File: config.mk
export PLATFORM = asap7
export DESIGN_NAME = bn_backward_sched
export DESIGN_NICKNAME = d
export VERILOG_FILES = /design/src/rtl/bn_backward_sched.sv
export SDC_FILE = /design/constraint.sdc
export NUM_CORES = 1
export LEC_CHECK = 0
export BUFFER_PORTS_ARGS = -buffer_cell BUFx4_ASAP7_75t_R
export CORE_MARGIN = 2
export CORE_UTILIZATION = 52
export CORNER = BC
export CTS_CLUSTER_DIAMETER = 10
export DETAILED_ROUTE_END_ITERATION = 6
export PLACE_DENSITY = 0.83
export SETUP_SLACK_MARGIN = 15.0
export SYNTH_ARGS = -nofsm -noshare
export SYNTH_HDL_FRONTEND = slang
export SYNTH_SLANG_ARGS = --single-unit
File: constraint.sdc
# times in ps, capacitances in fF
create_clock -name clk -period 310 [get_ports clk]
set_clock_uncertainty 20 [all_clocks]
set_input_delay 62 -clock clk [delete_from_list [all_inputs] [get_ports clk]]
set_output_delay 62 -clock clk [all_outputs]
set_load 2 [all_outputs]
File: src/rtl/bn_backward_sched.sv
// bn_backward_sched: walks channels 0..num_ch-1 for the shared batch-norm
// backward engine. For each channel it fetches the statistics, launches
// the engine, hands the gradients downstream and then releases the engine.
// Optional feature macro: BN_SCHED_WDOG_EN adds a WAIT-state watchdog that
// raises a sticky error and abandons the run if the engine never finishes.
module bn_backward_sched #(
    parameter int IL       = 4,
    parameter int FL       = 16,
    parameter int CH_W     = 8,
    parameter int WDOG_CYC = 64,
    localparam int W       = IL + FL
) (
    input  logic            clk,
    input  logic            reset,
    input  logic            start,
    input  logic [CH_W-1:0] num_ch,
    input  logic [4:0]      batch_num,
    output logic            busy,
    output logic            done,
    output logic            error,
    output logic            prm_rd_en,
    output logic [CH_W-1:0] prm_addr,
    input  logic [W-1:0]    prm_mu,
    input  logic [W-1:0]    prm_vari,
    input  logic [W-1:0]    prm_gamma,
    output logic [4:0]      eng_num,
    output logic [W-1:0]    eng_mu,
    output logic [W-1:0]    eng_vari,
    output logic [W-1:0]    eng_gamma,
    output logic            eng_input_ready,
    output logic            eng_output_taken,
    input  logic            eng_done,
    input  logic [W-1:0]    eng_dgamma,
    input  logic [W-1:0]    eng_dbeta,
    output logic            res_valid,
    input  logic            res_ready,
    output logic [CH_W-1:0] res_ch,
    output logic [W-1:0]    res_dgamma,
    output logic [W-1:0]    res_dbeta
);

    typedef enum logic [2:0] {
        IDLE,
        FETCH,
        LOAD,
        KICK,
        WAIT,
        EMIT,
        RELEASE,
        FIN
    } state_t;

    localparam logic [CH_W-1:0] CH_ONE = 1;

    state_t          state;
    state_t          state_d;
    logic [CH_W-1:0] ch;
    logic [CH_W-1:0] num_ch_r;
    logic            last_ch;

    // The last channel is judged against the count sampled at start, so
    // num_ch may change freely while a run is in progress.
    assign last_ch  = (ch == (num_ch_r - CH_ONE));
    assign prm_addr = ch;

`ifdef BN_SCHED_WDOG_EN
    localparam int WD_W = $clog2(WDOG_CYC) + 1;
    localparam logic [WD_W-1:0] WD_ONE  = 1;
    localparam logic [WD_W-1:0] WD_LAST = WD_W'(WDOG_CYC - 1);

    logic [WD_W-1:0] wdog_cnt;
    logic            wdog_expired;
    logic            error_r;

    assign wdog_expired = (state == WAIT) && !eng_done && (wdog_cnt == WD_LAST);
    assign error        = error_r;

    // Count cycles spent in WAIT and latch a sticky error on expiry; a new
    // accepted start is the only thing that clears the error.
    always_ff @(posedge clk or negedge reset) begin
        if (!reset) begin
            wdog_cnt <= '0;
            error_r  <= 1'b0;
        end else begin
            wdog_cnt <= (state == WAIT) ? (wdog_cnt + WD_ONE) : '0;
            if ((state == IDLE) && start) begin
                error_r <= 1'b0;
            end else if (wdog_expired) begin
                error_r <= 1'b1;
            end
        end
    end
`else
    assign error = 1'b0;
`endif

    // State register.
    always_ff @(posedge clk or negedge reset) begin
        if (!reset) begin
            state <= IDLE;
        end else begin
            state <= state_d;
        end
    end

    // Next-state decode and the one-cycle control strobes of each state.
    always_comb begin
        state_d          = state;
        busy             = (state != IDLE);
        done             = 1'b0;
        prm_rd_en        = 1'b0;
        eng_input_ready  = 1'b0;
        eng_output_taken = 1'b0;
        res_valid        = 1'b0;
        case (state)
            IDLE: begin
                if (start) begin
                    state_d = (num_ch == '0) ? FIN : FETCH;
                end
            end
            FETCH: begin
                prm_rd_en = 1'b1;
                state_d   = LOAD;
            end
            LOAD: begin
                state_d = KICK;
            end
            KICK: begin
                eng_input_ready = 1'b1;
                state_d         = WAIT;
            end
            WAIT: begin
                if (eng_done) begin
                    state_d = EMIT;
                end
`ifdef BN_SCHED_WDOG_EN
                else if (wdog_expired) begin
                    eng_output_taken = 1'b1;
                    state_d          = FIN;
                end
`endif
            end
            EMIT: begin
                res_valid = 1'b1;
                if (res_ready) begin
                    state_d = RELEASE;
                end
            end
            RELEASE: begin
                eng_output_taken = 1'b1;
                state_d          = last_ch ? FIN : FETCH;
            end
            FIN: begin
                done    = 1'b1;
                state_d = IDLE;
            end
            default: begin
                state_d = IDLE;
            end
        endcase
    end

    // Datapath registers: run parameters, engine operands and the result
    // copy; data words pass through bit-exact.
    always_ff @(posedge clk or negedge reset) begin
        if (!reset) begin
            ch         <= '0;
            num_ch_r   <= '0;
            eng_num    <= '0;
            eng_mu     <= '0;
            eng_vari   <= '0;
            eng_gamma  <= '0;
            res_ch     <= '0;
            res_dgamma <= '0;
            res_dbeta  <= '0;
        end else begin
            case (state)
                IDLE: begin
                    if (start) begin
                        ch       <= '0;
                        num_ch_r <= num_ch;
                        eng_num  <= batch_num;
                    end
                end
                LOAD: begin
                    eng_mu    <= prm_mu;
                    eng_vari  <= prm_vari;
                    eng_gamma <= prm_gamma;
                end
                WAIT: begin
                    if (eng_done) begin
                        res_ch     <= ch;
                        res_dgamma <= eng_dgamma;
                        res_dbeta  <= eng_dbeta;
                    end
                end
                RELEASE: begin
                    if (!last_ch) begin
                        ch <= ch + CH_ONE;
                    end
                end
                default: begin
                end
            endcase
        end
    end

endmodule

Yosys cells after proc, flatten, opt, wreduce, memory -nomap -nowiden:

Cells that the tools add are included.

* bits in registers: 132
* bits of input ports: 118
* output and inout port bits: 128
* word-level logic and storage cells: 46

* $add $sub $neg: 2
* equality and inequality tests: 12
* mux-type cells: 14
* reductions and logical operators: 8

Operator list (number)
* one-hot mux 3 bit (8 select lines): 1
* 2-to-1 mux 8 bit: 2
* one-hot mux 8 bit (2 select lines): 1
* 2-to-1 mux 3 bit: 5
* equality test 3 bit (second input constant): 4
* adder 8 x 1 -> 8 bit (second input constant): 1
* equality test 8 bit: 1
* logical NOT 8 bit: 1
* != test 2 bit (second input constant): 4
* subtractor 8 x 1 -> 8 bit (second input constant): 1
* equality test 3 x 2 -> 1 bit (second input constant): 2
* AND reduction 3 bit: 2
* 2-to-1 mux 1 bit: 5
* AND reduction 2 bit: 2
* equality test 3 x 1 -> 1 bit (second input constant): 1
* logical NOT 3 bit: 1
* nonzero test 3 bit: 1
* nonzero test 2 bit: 1

Logic depth before layout (Yosys ltp):

* word-level depth: 4
* depth in mapped cells: 8
* gate-level depth less buffers: 7

Worst setup path after synthesis:

No wires, ideal clock.

* path kind: reg2reg
* start point: register num_ch_r[1]
* end point: register ch[1] (netlist: prm_addr[1])
* setup time: 15.4 ps
* arrival time: 212.3 ps
* required time: 274.6 ps
* setup slack: 62.3 ps
* stages on the path, launching flop included: 8
* buffers on the path: 1
* clock period less this slack: 247.7 ps
* cells stage by stage: DFFASRHQNx1 -> AND5x1 -> XNOR2x1 -> OR5x1 -> AO221x2 -> BUFx6f -> OA211x2 -> OAI22x1

* longest elaborated chain between the ends: 4

Ends and longest elaborated chain
* start, declared: line 58 `logic [CH_W-1:0] num_ch_r;`
* start signal, assigned: line 181 `num_ch_r <= num_ch;`
* subtractor 8 x 1 -> 8 bit: line 63 `assign last_ch = (ch == (num_ch_r - CH_ONE));`
* equality test 8 bit: line 63
* != test 2 bit (no source line)
* AND reduction 3 bit (no source line)
* end signal, assigned: line 199 `ch <= ch + CH_ONE;`
* end, declared: line 57 `logic [CH_W-1:0] ch;`

No other way between the ends.
A chain may end at the register's enable or synchronous reset.

Worst setup path after layout:

* start point: register state[0]
* end point: output port eng_output_taken

* longest elaborated chain between the ends: 2

Ends and longest elaborated chain
* start, declared: line 55 `state_t state;`
* start signal, assigned: line 102 `state <= state_d;`
* equality test 3 bit: line 115 `case (state)`
* 2-to-1 mux 1 bit: line 115
* end, declared: line 31 `output logic eng_output_taken,`

No other way between the ends.

==> results.md <==
- Antenna diode count: 0
- Port Buf Inserts: 244
- Critical Path End Type: output pin
- Vias in the first global route: 6,908
- Synth warn: 1
- Chip width: 17.2 um
- Grt total ovfl: 0
- Arr. time, crit path: 200 ps
- Vias/cell: 5.94
- Post-DRT Antenna Nets: 0
- Worst min path class: in2reg
- Total track usage: 9.94%
- Critical path class: reg2out
- Avg WL per Cell: 1.97 um
- Die height: 17.2 um
- Worst reg-to-reg path cell count: 6
- Via Count: 7,271
- Placed Cells: 1,078
- Unrepaired setup endpoints after global routing: false
- Final Instance Count excl. Fillers: 1,224
- Slew margin rel.: 60.2%
- PnR worst setup slack: 28.3 ps
- Max-slew violation count: 0
- Max FO, Critical Path: 7
- CTS max path bufs: 2
- DP Worst Slack: 52.9 ps
- Clock Tree Root: BUFx4
- Cells after Synth: 631
- Largest net degree at the start of global routing: 55
- Layout cell share with drive strength beyond 1: 39.3%
- TritonCTS clock tree: built
- Hold depth: 3
- Worst IR Drop VDD: 8.49 mV
- Number of buffers created by CTS: 17
- Crit path time final: 282 ps
- Asr flop ratio synth: 100%
- Max cap viols: 0
- Final hold violation count: 0
- CP max stage delay: 52 ps
- Initial Util: 53.2%
- Count of final setup violators: 0
- Main synth FF type: DFFASRHQNx1
- Worst path cell trace: INVx5 > OR3x2 > INVx2 > BUFx4
- Startpoint Class: register
- Seq/Total Area, Yosys: 55.6%
- P&R area growth vs syn: 50.5%
- Cell area after synthesis: 90.0 um2
- Routed wire length: 2.41 mm
- Clock Latency Late Sink: 61 ps
- WP data required: 228 ps
- Syn_area_per_cell: 0.143 um2
- Run status: finished clean
- Slowest-stage cell, CP: DFFASRHQNx1
- Drt first pass iters: 4
- # DRC: 0
- H-tree depth: 4
- I/O pins: 246
- First-pass GRT wire length: 3.75 mm
- HPWL Detailed: 1.75 mm
- Rows: 48
- GP Congestion: 0.563
- Synth unique cells: 36
- Fmax: 3550 MHz
- Clk slew on worst S/H paths: 12 ps
- Total power: 3920 uW
- Power per cell area: 28,900 nW/um2
- Period utilization: 90.9%
- Sink Count: 132
- Slew @ Worst Pin: 127 ps
- Synthesized flop and latch total: 132
- Core ar.: 169 um2
- Fillers: 724
- Fin nets: 1,233
- Die area: 294 um2
- Leak: 0.0670 uW
- Final setup TNS: 0 ps
- Iteration-0 DRC count of the detailed router: 196
kinds of logic (layout without fill, tap and decap cells):
logic type | after synthesis | count (layout) | share of synthesized area [%]
compound gates | 150 | 150 | 15.8
xor+xnor | 8 | 8 | 1.47
buf+inv | 170 | 536 | 10.2
flops | 132 | 132 | 55.6
other cells | 2 | 133 | 0.0972
simple gates | 169 | 169 | 16.9
final timing paths:
kind,start,endpoint,slack [ps]
setup reg to reg,num_ch_r[2],prm_addr[1],48
max in group asynchronous,reset,eng_vari[14],178
min in group asynchronous,reset,eng_mu[18],9
hold reg to reg,res_ch[3],res_ch[3],29
hold / removal,res_ready,state[0],4
setup / recovery,state[0],eng_output_taken,28
synthesized netlist by cell type (2+ instances only):
cell,number,area [um2]
DFFASRHQNx1,132,50.0
INVx1,129,5.64
AO21x1,119,10.4
NOR2x1,116,10.1
BUFx2,30,2.19
NAND2x1,17,1.49
OA21x2,10,1.02
AND3x1,9,0.787
OA211x2,6,0.700
OAI22x1,6,0.875
OR3x1,6,0.525
BUFx6f,5,0.729
OR2x2,5,0.437
AND2x2,3,0.262
AOI21x1,3,0.350
BUFx4f,3,0.350
OAI21x1,3,0.350
XNOR2x1,3,0.525
XOR2x2,3,0.481
AND4x1,2,0.204
NAND3x1,2,0.321
OR3x2,2,0.204
OR4x1,2,0.204
OR5x1,2,0.233
XNOR2x2,2,0.321
placed cells by master, fill, tap and decap left out, drive strengths merged, types with 5 or more instances in the layout:
cell,n
AND3,9
AO21,119
BUF,395
DFFASRHQN,132
INV,141
NAND2,18
NOR2,116
OA21,10
OA211,6
OAI22,6
OR2,5
OR3,8
TIEHI,132
XNOR2,5
registers in the layout (all words and copies together) (netlist names):
signal and count:
eng_gamma 20, eng_mu 20, eng_num 5, eng_vari 20, num_ch_r 8, prm_addr 8, res_ch 8, res_dbeta 20
res_dgamma 20, state 3
worst max-delay path: cells and delay by family (launching register included):
family / cells / cell delay, ps
buffers and inverters: 3 / 50
DFF: 1 / 52
and+or+nand+nor: 1 / 34
layer usage:
layer	global-route usage, %	wire length, um	up-vias
M7	0	0	-
M6	0	0	0
M5	4.48	154	2
M4	5.46	345	155
M3	19.4	1140	579
M2	19.7	772	3769
M1	-	-	2766
cell type report:
cell class / instances / area [um2] / share of cell area, %
tie: 133 / 5.82 / 4.29
tap: 96 / 2.80 / 2.07
multi-input combinational: 327 / 30.8 / 22.8
clock inverter: 9 / 0.802 / 0.592
inverter: 132 / 5.90 / 4.36
clock buffer: 23 / 4.49 / 3.32
timing repair buffer: 372 / 34.8 / 25.7
sequential: 132 / 50.0 / 36.9
through the flow:
stage / utilization (%) / area [um2] / hold WS, ps
CTS: 80.0 / 135 / 2.80
global route: 80.0 / 135 / 1.31
finish: 80.0 / 135 / 3.92
detailed placement: 71.9 / 122 / 29.2
global placement: 71.9 / 122 / 28.1
floorplan: - / 95.8 / 25.1
power breakdown:
group	switching, uW	total, uW	internal (uW)
clock	274	693	419
sequential	249	1310	1060
combinational	859	1910	1050
total	1380	3920	2530
what timing repair did:
item | CTS | global route
hold endpoints to repair | 116 | 0
setup buffers | 0 | 0
gates resized for setup | 0 | 1
hold buffers | 114 | 0
endpoints found under the setup margin | 0 | 1
(Power assumes the default switching activity.)
